`src/rtl/serial_pkg.sv`:
```
// serial_pkg: shared constants for the PISO transmitter and matching SIPO receiver
package serial_pkg;
  typedef enum logic {ST_IDLE = 1'b0, ST_SHIFT = 1'b1} state_e;
  localparam int SER_WIDTH = 8;
endpackage

```
`src/rtl/piso_shift_core.sv`:
```
// piso_shift_core: shift register with bit counter and first/last-bit flags
module piso_shift_core #(
  parameter int WIDTH     = 8,
  parameter int MSB_FIRST = 1
) (
  input  logic             clk,
  input  logic             reset,
  input  logic             i_load,
  input  logic             i_shift,
  input  logic [WIDTH-1:0] i_data,
  output logic             o_bit,
  output logic             o_first,
  output logic             o_last
);
  localparam int CW = $clog2(WIDTH);
  logic [WIDTH-1:0] r_sr;
  logic [CW-1:0]    r_cnt;
  always_ff @(posedge clk) begin
    if (reset) begin
      r_sr  <= '0;
      r_cnt <= '0;
    end else if (i_load) begin
      r_sr  <= i_data;
      r_cnt <= '0;
    end else if (i_shift) begin
      r_sr  <= (MSB_FIRST != 0) ? r_sr << 1 : r_sr >> 1;
      r_cnt <= r_cnt + 1'b1;
    end
  end
  assign o_bit   = (MSB_FIRST != 0) ? r_sr[WIDTH-1] : r_sr[0];
  assign o_first = r_cnt == '0;
  assign o_last  = r_cnt == CW'(WIDTH - 1);
endmodule

```
`src/rtl/piso_serializer_tx.sv`:
```
// piso_serializer_tx: parallel-to-serial transmitter with one-word holding register
module piso_serializer_tx
  import serial_pkg::*;
#(
  parameter int WIDTH     = SER_WIDTH,
  parameter int MSB_FIRST = 1
) (
  input  logic             clk,
  input  logic             reset,
  input  logic             load,
  input  logic [WIDTH-1:0] parallel_in,
  output logic             ready,
  output logic             serial_out,
  output logic             serial_valid,
  output logic             frame_start,
  output logic             busy
);
  state_e           r_state;
  logic [WIDTH-1:0] r_hold;
  logic             r_hold_full;
  logic             w_bit, w_first, w_last_bit, w_shifting, w_accept, w_end, w_load_sr;
  assign w_shifting = r_state == ST_SHIFT;
  assign ready      = !reset && !r_hold_full;
  assign w_accept   = load && ready;
  assign w_end      = w_shifting && w_last_bit;
  // Shifter reloads from idle, or back-to-back on the last bit from hold or a direct accept
  assign w_load_sr  = (!w_shifting && w_accept) || (w_end && (r_hold_full || w_accept));
  piso_shift_core #(.WIDTH(WIDTH), .MSB_FIRST(MSB_FIRST)) u_core (
    .clk     (clk),
    .reset   (reset),
    .i_load  (w_load_sr),
    .i_shift (w_shifting && !w_last_bit),
    .i_data  (r_hold_full ? r_hold : parallel_in),
    .o_bit   (w_bit),
    .o_first (w_first),
    .o_last  (w_last_bit)
  );
  always_ff @(posedge clk) begin
    if (reset) begin
      r_state     <= ST_IDLE;
      r_hold      <= '0;
      r_hold_full <= 1'b0;
    end else begin
      if (w_load_sr) r_state <= ST_SHIFT;
      else if (w_end) r_state <= ST_IDLE;
      if (w_end && r_hold_full) begin
        r_hold      <= '0;
        r_hold_full <= 1'b0;
      end else if (w_shifting && !w_last_bit && w_accept) begin
        r_hold      <= parallel_in;
        r_hold_full <= 1'b1;
      end
    end
  end
  assign serial_valid = w_shifting;
  assign serial_out   = w_shifting && w_bit;
  assign frame_start  = w_shifting && w_first;
  assign busy         = w_shifting || r_hold_full;
endmodule
```
`config.mk`:
```
export PLATFORM = asap7
export DESIGN_NAME = piso_serializer_tx
export DESIGN_NICKNAME = d
export VERILOG_FILES = /design/src/rtl/serial_pkg.sv /design/src/rtl/piso_shift_core.sv /design/src/rtl/piso_serializer_tx.sv
export SDC_FILE = /design/constraint.sdc
export NUM_CORES = 1
export LEC_CHECK = 0
export BUFFER_PORTS_ARGS = -buffer_cell BUFx2_ASAP7_75t_R
export CORE_UTILIZATION = 25
export CORNER = TC
export CTS_CLUSTER_SIZE = 10
export DETAILED_ROUTE_END_ITERATION = 8
export SLEW_MARGIN = 20
export SYNTH_ARGS = -nofsm -noshare
export SYNTH_HDL_FRONTEND = slang
export SYNTH_SLANG_ARGS = --single-unit
```
`constraint.sdc`:
```
# times in ps, capacitances in fF
create_clock -name clk -period 640 [get_ports clk]
set_clock_uncertainty 15 [all_clocks]
set_input_delay 160 -clock clk [delete_from_list [all_inputs] [get_ports clk]]
set_output_delay 160 -clock clk [all_outputs]
set_load 0.5 [all_outputs]
```
* After elaboration in Yosys (flattened, before gate mapping)
Index checks and enable logic that the tools add are counted.
Word-level totals: bits in registers 21, input port bits 11, output and inout port bits 5, logic and storage cells 34
Cells by class: $add $sub $neg 1, equality and inequality tests 1, multiplexer cells 5, reductions and logical operators 22
Operator list (number):
- $mux 8 | 3
- $logic_and 1x1->1 | 10
- $logic_not 1->1 | 4
- $reduce_bool 2->1 | 2
- $reduce_or 2->1 | 2
- $add 3x1->3 const B | 1
- $eq 3x3->1 const B | 1
- $logic_not 3->1 | 1
- $logic_or 1x1->1 | 3
- $mux 1 | 2

* Longest topological paths before layout
Gate-level depths: netlist of run 1.
depth after elaboration 7, mapped depth 7, gate-level depth less buffers 4

* Modules after synthesis
A second synthesis of run 1 with hierarchy kept.
Second synthesis, totals: cell total of the unflattened synthesis 138, area total of the unflattened synthesis 16.796 sq um
Modules (own cells, without submodules):
- piso_serializer_tx | times used 1, cells each 73, area an instance 8.821 sq um, seq. area each 2.916 sq um
- piso_shift_core | times used 1, cells each 65, area an instance 7.975 sq um, seq. area each 3.208 sq um

* Least setup slack after synthesis of run 1
Ideal clock, no wire load.
path type input -> output, start point in reset, end point out ready, arrival 228.3 ps, slack 236.7 ps, stages 3, buffers on the path 1, cell sequence BUFx3 > INVx1 > AND2x2
On the way: cells in the longest elaborated chain, start to end 2
Ends and longest elaborated chain:
- from (decl) | RTL line piso_serializer_tx.sv:9 | input logic reset,
- $logic_not 1->1 | RTL line piso_serializer_tx.sv:23 | assign ready = !reset && !r_hold_full;
- $logic_and 1x1->1 | RTL line piso_serializer_tx.sv:23
- to (decl) | RTL line piso_serializer_tx.sv:12 | output logic ready,
Every way passes these cells.

* Final worst setup path of run 1
Same ends and word-level chain as after synthesis.

==> flow_summary.yaml, run 1 <==
outcome:
  status: "finished clean"
clocking:
  cts_hold_buf: 0
  postCtsSetupBuffers: 0
  cts_buffer_depth: 2
  clock-sinks: 21
  cts.clk_slew.worst_paths_ps: 36
  cts_root_buffer: "BUFx2"
  cts_buffers: 3
  ctsResizeCount: 0
  clk_latency_ps: 47
  cts_max_level: 1
  cts_tree: "done"
final_layout:
  final_common_cell: "DFFHQNx1"
  multi_input_area_um2: 8.65
  nets: 136
  n_antenna_cell: 0
  layout-drive-gt1-share_pct: 35.5
  seqCellArea_um2: 6.12
  syn2layout_area_growth_pct: 12.4
  final_core_util_pct: 28.9
  n_fill_cell: 275
  final_cell_mix: "DFFHQNx1, NAND2x1, BUFx2"
pwr:
  p_total_uw: 75.7
  p_sw_uw: 20.9
  clockPowerShare_pct: 24.1
  cellPowerDensity_nw_per_um2: 4180
  pwr-share-comb_pct: 16.9
  peakVddDrop_mv: 0.742
  internal-power_uw: 54.7
  switching_share_pct: 27.6
  cellLeakagePower_uw: 0.0131
  p_seq_share_pct: 59.0
critical_path:
  r2r-end: "r_hold[0]"
  path_cells: "BUFx2 -> INVx1 -> AND2x2 -> BUFx2"
  critPathMaxStageDelay_ps: 33
  startpoint_type: "primary input"
  path_class: "primary input to primary output"
  reg2reg_depth: 4
  path_buf_inv: 3
  cp_common_cell: "BUFx2"
  crit_path_end_kind: "primary output"
  crit_family: "buffers and inverters"
  ff2ff_setup_slack_ps: 275
  crit_slowest_cell: "BUFx2"
  cp_max_fo: 11
  r2r-start: "r_hold_full"
  worstPathRequired_ps: 465
  crit_arrival_ps: 265
logic_synthesis:
  synth_cells: 114
  synth_area_um2: 16.1
  avgSynthCellArea_um2: 0.141
  yosys_register_bits: 21
  yosysSeqAreaShare_pct: 38.0
  ys_types: 24
  yosysWarnings: 1
  synth_nets: 125
worst_hold_path:
  hold_path_class: "register to register"
  hold_start: "u_core.r_sr[2]"
  worst_hold_path.endpoint: "u_core.r_sr[3]"
  hold_depth: 1
floorplan:
  start_util_pct: 25.7
  fp-row-count: 29
  coreArea_um2: 62.6
  die_height_um: 10.0
  ios: 16
  die_x_um: 10.0
  dieArea_um2: 101
timing:
  slew_headroom_pct: 45.4
  finalHoldViolCount: 0
  rsz0062_at_grt: "no"
  setup_viol: 0
  min_period_ps: 440
  setup_tns_ps: 0
  period_share_pct: 68.8
  clock.fmax_mhz: 2270
  maxSlewViolCount: 0
  tightest_slew_ps: 175
detailed_routing:
  ant_nets: 0
  drt_iter0_drc: 27
  drc_errors: 0
  wl_um: 253
  vias: 1004
  drt_first_pass_iters: 2
  wl_per_cell_um: 1.39
  viasPerCell: 5.52
place:
  io_buffers: 15
  routabilityCongestion: 0.478
  hpwl_um: 191
run:
  maxCapViolCount: 0
global_route:
  track_usage_pct: 3.34
  grt_pass1_wl_um: 437
  grt_max_degree: 21
  grt_pass1_vias: 1011
  grt_overflow: 0
## synth_stat cells
cell	number	area [µm²]
BUFx4f	1	0.117
AND4x2	1	0.117
BUFx3	3	0.262
OA21x2	8	0.816
OAI21x1	2	0.233
DFFHQNx1	21	6.12
AND2x2	1	0.0875
NOR3x2	1	0.292
OA211x2	10	1.17
NAND2x1	19	1.66
OR2x2	1	0.0875
AO21x2	1	0.102
OR3x1	1	0.0875
OR5x1	1	0.117
NOR2x1	13	1.14
AO21x1	7	0.612
AOI221x1	7	1.43
INVx1	6	0.262
OR4x2	1	0.117
AOI21x1	3	0.350
AO31x2	1	0.233
BUFx2	2	0.146
BUFx6f	2	0.292
BUFx12f	1	0.262
## cell families after synthesis
group | Yosys count | synth area share (%)
compound gates | 39 | 30.7
buf+inv | 15 | 8.33
flops | 21 | 38.0
simple gates | 39 | 23.0
## power by group through the flow
stage	sequential [µW]	combinational, µW	clock (µW)
after floorplan	44.9	12.7	0
after global placement	46.3	12.7	0
after detailed placement	46.4	12.9	0
after CTS	44.7	12.9	18.6
after global routing	44.8	13.5	19.7
final	44.7	12.8	18.2
## cell type report
class	count	share of cell area, %
multi-input combinational	78	47.7
sequential	21	33.8
tap	58	9.34
timing repair buffer	15	6.04
clock buffer	4	1.61
inverter	6	1.45
## layer usage
| layer | wire [µm] | up-vias | GRT usage [%] |
|---|---|---|---|
| M6 | 0 | 0 | 0 |
| M4 | 18 | 12 | 1.22 |
| M1 | - | 418 | - |
| M2 | 102 | 530 | 7.24 |
| M5 | 13 | 0 | 1.62 |
| M3 | 118 | 44 | 6.25 |
| M7 | 0 | - | 0 |
## through the flow
step | hold WS [ps] | cell area [µm²] | worst slack [ps] | std cells
2_1_floorplan | 43.1 | 16.1 | 237 | 114
3_3_place_gp | 44.8 | 17.8 | 201 | 178
3_5_place_dp | 45.5 | 17.8 | 198 | 178
4_1_cts | 43.6 | 18.1 | 199 | 182
5_1_grt | 45.6 | 18.1 | 193 | 182
6_report | 43.7 | 18.1 | 200 | 182
## worst max-delay path by stage
| stage | depth (start not counted) | startpoint | slack, ps | endpoint |
|---|---|---|---|---|
| floorplan | 3 | reset | 237 | ready |
| global placement | 4 | reset | 201 | ready |
| CTS | 4 | reset | 199 | ready |
| finish | 4 | reset | 200 | ready |
| detailed placement | 4 | reset | 198 | ready |
| global route | 4 | reset | 193 | ready |
## state kept, by name (all words and copies together), names as in the netlist
register / flops
r_hold: 8
u_core.r_sr: 8
u_core.r_cnt: 3
r_hold_full: 1
serial_valid: 1
## worst register-to-register path, delay by kind of cell, from the launching register on
family	cells	stage delay, ps
DFF	1	131
and+or+nand+nor	2	133
AOI/OAI and AO/OA	1	30
buffers and inverters	1	45
No activity file was read; power rests on OpenSTA's default activity.
==> run 2, diff against run 1 <==
==> constraint.sdc (replaced) <==
# times in ps, capacitances in fF
create_clock -name clk -period 450 [get_ports clk]
set_clock_uncertainty 15 [all_clocks]
set_input_delay 112.5 -clock clk [delete_from_list [all_inputs] [get_ports clk]]
set_output_delay 112.5 -clock clk [all_outputs]
set_load 0.5 [all_outputs]
==> flow_summary.yaml, run 2 (synthesis results as in run 1) <==
clocking:
  cts_max_level: 1
  ctsResizeCount: 0
  cts_buffers: 3
  cts_tree: "done"
  clock-sinks: 21
  cts_root_buffer: "BUFx2"
  clk_latency_ps: 47
  cts_hold_buf: 0
  cts.clk_slew.worst_paths_ps: 35
  cts_buffer_depth: 2
  postCtsSetupBuffers: 0
floorplan:
  fp-row-count: 29
  start_util_pct: 25.7
  ios: 16
  coreArea_um2: 62.6
  dieArea_um2: 101
  die_height_um: 10.0
  die_x_um: 10.0
timing:
  hold_ws_ps: 42.7
  tightest_slew_ps: 146
  setup_viol: 0
  rsz0062_at_grt: "no"
  period_share_pct: 77.8
  clock.fmax_mhz: 2860
  finalHoldViolCount: 0
  min_period_ps: 350
  slew_headroom_pct: 54.3
  maxSlewViolCount: 0
  setup_tns_ps: 0
detailed_routing:
  viasPerCell: 5.40
  wl_um: 258
  drt_first_pass_iters: 3
  wl_per_cell_um: 1.41
  vias: 989
  drc_errors: 0
  drt_iter0_drc: 45
  ant_nets: 0
final_layout:
  layout-drive-gt1-share_pct: 36.0
  final_cells: 183
  largestRegisters: "r_hold x8, u_core.r_sr x8, u_core.r_cnt x3"
  n_antenna_cell: 0
  syn2layout_area_growth_pct: 12.9
  design_area_um2: 18.2
  nets: 137
  final_cell_mix: "DFFHQNx1, NAND2x1, BUFx2"
  final_common_cell: "DFFHQNx1"
critical_path:
  crit_slowest_cell: "DFFHQNx1"
  path_cells: "INVx1 -> AND4x2 -> BUFx2"
  critPathMaxStageDelay_ps: 94
  path_class: "register to primary output"
  crit_arrival_ps: 223
  cp_max_fo: 11
  startpoint_type: "register"
  worstPathRequired_ps: 323
  crit_path_end_kind: "primary output"
  ff2ff_setup_slack_ps: 130
global_route:
  grt_overflow: 0
  grt_pass1_wl_um: 452
  grt_pass1_vias: 1051
  grt_max_degree: 19
  track_usage_pct: 3.44
worst_hold_path:
  hold_path_class: "register to register"
place:
  hpwl_um: 204
  dpl-instance-area_um2: 17.9
  io_buffers: 15
  routabilityCongestion: 0.477
  dp_cells: 179
pwr:
  cellLeakagePower_uw: 0.0132
  peakVddDrop_mv: 0.993
  cellPowerDensity_nw_per_um2: 5900
outcome:
  status: "finished clean"
run:
  maxCapViolCount: 0
[run 2: cell types whose count changed in the layout (fill, tap and decap cells not counted), sizes merged]
cell / before / now
BUF: 19 / 20
[run 2: report_power, final]
group,internal [µW],switching (µW),leakage (µW)
registers,59.4,3.60,0.00467
logic,9.40,9.41,0.00830
clock network,9.10,16.4,0.000273
[run 2: critical path, delay by kind of cell (launching register included)]
family	cells	cell delay (ps)
buffers and inverters	2	45
DFF	1	94
and+or+nand+nor	1	37
[run 2: metrics by stage]
stage          worst slack, ps  power [µW]  utilization, %
4_1_cts                   96.0         108            29.1
3_3_place_gp               107        84.0            28.6
5_1_grt                   89.0         111            29.1
2_1_floorplan              142        81.9               -
6_report                  99.8         107            29.1
3_5_place_dp               104        84.4            28.6
[run 2: cell type report]
cell class	count	area (µm²)
sequential	21	6.12
fill	281	44.4
tap	58	1.69
multi-input combinational	78	8.65
timing repair buffer	16	1.18
inverter	6	0.262
clock buffer	4	0.292
[run 2: path summary, 6_finish.rpt]
kind / start / cells after the start / to
min: u_core.r_sr[6] / 1 / u_core.r_sr[7]
max: serial_valid / 3 / frame_start
min reg2reg: u_core.r_sr[6] / 1 / u_core.r_sr[7]
max reg2reg: u_core.r_cnt[0] / 4 / r_hold[5]
[run 2: layer usage]
metal | vias to the layer above | GRT usage [%] | wire length (µm)
M6 | 0 | 0 | 0
M3 | 28 | 6.85 | 128
M2 | 529 | 6.89 | 102
M7 | - | 0 | 0
M4 | 12 | 1.14 | 12
M5 | 0 | 1.91 | 15
M1 | 420 | - | -
==> run 3, diff against run 2 <==
==> constraint.sdc (replaced) <==
# times in ps, capacitances in fF
create_clock -name clk -period 300 [get_ports clk]
set_clock_uncertainty 15 [all_clocks]
set_input_delay 75 -clock clk [delete_from_list [all_inputs] [get_ports clk]]
set_output_delay 75 -clock clk [all_outputs]
set_load 0.5 [all_outputs]
==> flow_summary.yaml, run 3 (synthesis results as in run 1) <==
outcome:
  status: "finished clean"
detailed_routing:
  ant_nets: 0
  viasPerCell: 5.36
  wl_per_cell_um: 1.42
  drt_iter0_drc: 22
  drt_first_pass_iters: 2
  vias: 1029
  wl_um: 272
  drc_errors: 0
floorplan:
  die_x_um: 10.0
  coreArea_um2: 62.6
  start_util_pct: 25.7
  fp-row-count: 29
  die_height_um: 10.0
  dieArea_um2: 101
  ios: 16
final_layout:
  nets: 146
  final_cell_mix: "DFFHQNx1, NAND2x1, BUFx2"
  largestRegisters: "r_hold x8, u_core.r_sr x8, u_core.r_cnt x3"
  syn2layout_area_growth_pct: 18.7
  final_common_cell: "DFFHQNx1"
  seqCellArea_um2: 6.14
  n_fill_cell: 276
  multi_input_area_um2: 8.65
  n_antenna_cell: 0
  final_cells: 192
  layout-drive-gt1-share_pct: 41.0
timing:
  setup_viol: 0
  rsz0062_at_grt: "no"
  clock.fmax_mhz: 3430
  tightest_slew_ps: 76.9
  period_share_pct: 97.3
  setup_tns_ps: 0
  slew_headroom_pct: 76.0
  min_period_ps: 292
  setup_ws_ps: 8.25
  finalHoldViolCount: 0
  maxSlewViolCount: 0
pwr:
  peakVddDrop_mv: 2.29
  p_seq_share_pct: 52.6
  p_sw_uw: 47.0
  internal-power_uw: 130
  switching_share_pct: 26.5
  pwr-share-comb_pct: 18.6
  cellLeakagePower_uw: 0.0149
  cellPowerDensity_nw_per_um2: 9260
  clockPowerShare_pct: 28.8
  p_total_uw: 177
critical_path:
  cp_max_fo: 5
  r2r-end: "r_hold[5]"
  worstPathRequired_ps: 210
  reg2reg_depth: 5
  r2r-start: "u_core.r_cnt[1]"
  ff2ff_setup_slack_ps: 30
  startpoint_type: "register"
  crit_arrival_ps: 202
  crit_path_end_kind: "primary output"
  path_class: "register to primary output"
clocking:
  clk_latency_ps: 49
  clock-sinks: 21
  cts_root_buffer: "BUFx2"
  cts_buffer_depth: 2
  cts.clk_slew.worst_paths_ps: 40
  cts_tree: "done"
  cts_hold_buf: 0
  cts_max_level: 1
  cts_buffers: 3
worst_hold_path:
  hold_path_class: "primary input to register"
  hold_depth: 2
  worst_hold_path.endpoint: "r_hold[6]"
  hold_start: "parallel_in[6]"
global_route:
  grt_max_degree: 18
  grt_pass1_wl_um: 449
  grt_pass1_vias: 1050
  track_usage_pct: 3.47
  grt_overflow: 0
place:
  dp_slack_ps: 28.5
  hpwl_um: 212
  dp_cells: 184
  io_buffers: 15
  routabilityCongestion: 0.473
run:
  maxCapViolCount: 0
==> run 3: power by group through the flow <==
stage / Combinational (µW) / Sequential, µW / Clock (µW)
floorplan: 27.0 / 95.9 / 0
global placement: 30.6 / 97.2 / 0
detailed placement: 31.1 / 97.2 / 0
CTS: 31.2 / 93.5 / 51.3
global route: 34.7 / 93.4 / 53.4
finish: 33.0 / 93.2 / 51.0
==> run 3: final cells by class <==
type                       instances  share of cell area (%)
clock buffer                       4                    2.21
inverter                           6                    1.37
multi-input combinational         78                    45.2
sequential                        21                    32.1
tap                               58                    8.84
timing repair buffer              25                    10.3
==> run 3: how the worst max path moves through the flow <==
stage               cells after the start  slack [ps]       startpoint           to
finish                                  3           8  u_core.r_cnt[0]  frame_start
global route                            3         0.4  u_core.r_cnt[0]  frame_start
CTS                                     3           2     serial_valid  frame_start
global placement                        5          33  u_core.r_cnt[1]    r_hold[4]
detailed placement                      5          29  u_core.r_cnt[1]    r_hold[6]
floorplan                               6          33  u_core.r_cnt[1]    r_hold[6]
==> run 3: layer usage <==
layer | routed length, µm | global-route usage (%) | part of all wire [%] | vias up
M6 | 0 | 0 | 0 | 0
M4 | 12 | 1.35 | 4.4 | 13
M1 | - | - | - | 438
M3 | 133 | 6.57 | 49 | 25
M2 | 113 | 7.31 | 42 | 553
M7 | 0 | 0 | 0 | -
M5 | 14 | 1.83 | 5.1 | 0
==> run 3: through the flow <==
stage	utilization, %	area [µm²]	hold slack (ps)
2_1_floorplan	-	16.1	43.1
3_3_place_gp	29.3	18.3	44.9
3_5_place_dp	29.3	18.3	45.0
4_1_cts	30.0	18.8	37.4
5_1_grt	30.6	19.1	34.8
6_report	30.6	19.1	36.9
==> run 3: timing repair <==
| action | in CTS | in global routing |
|---|---|---|
| setup endpoints to repair | 0 | 1 |
| setup buffers | 0 | 4 |
| resized for setup | 0 | 1 |
==> run 3: worst max-delay path, stage by stage (launching register included) <==
cell	delay, ps
DFFHQNx1	72
BUFx3	30
AND4x2	33
BUFx2	19
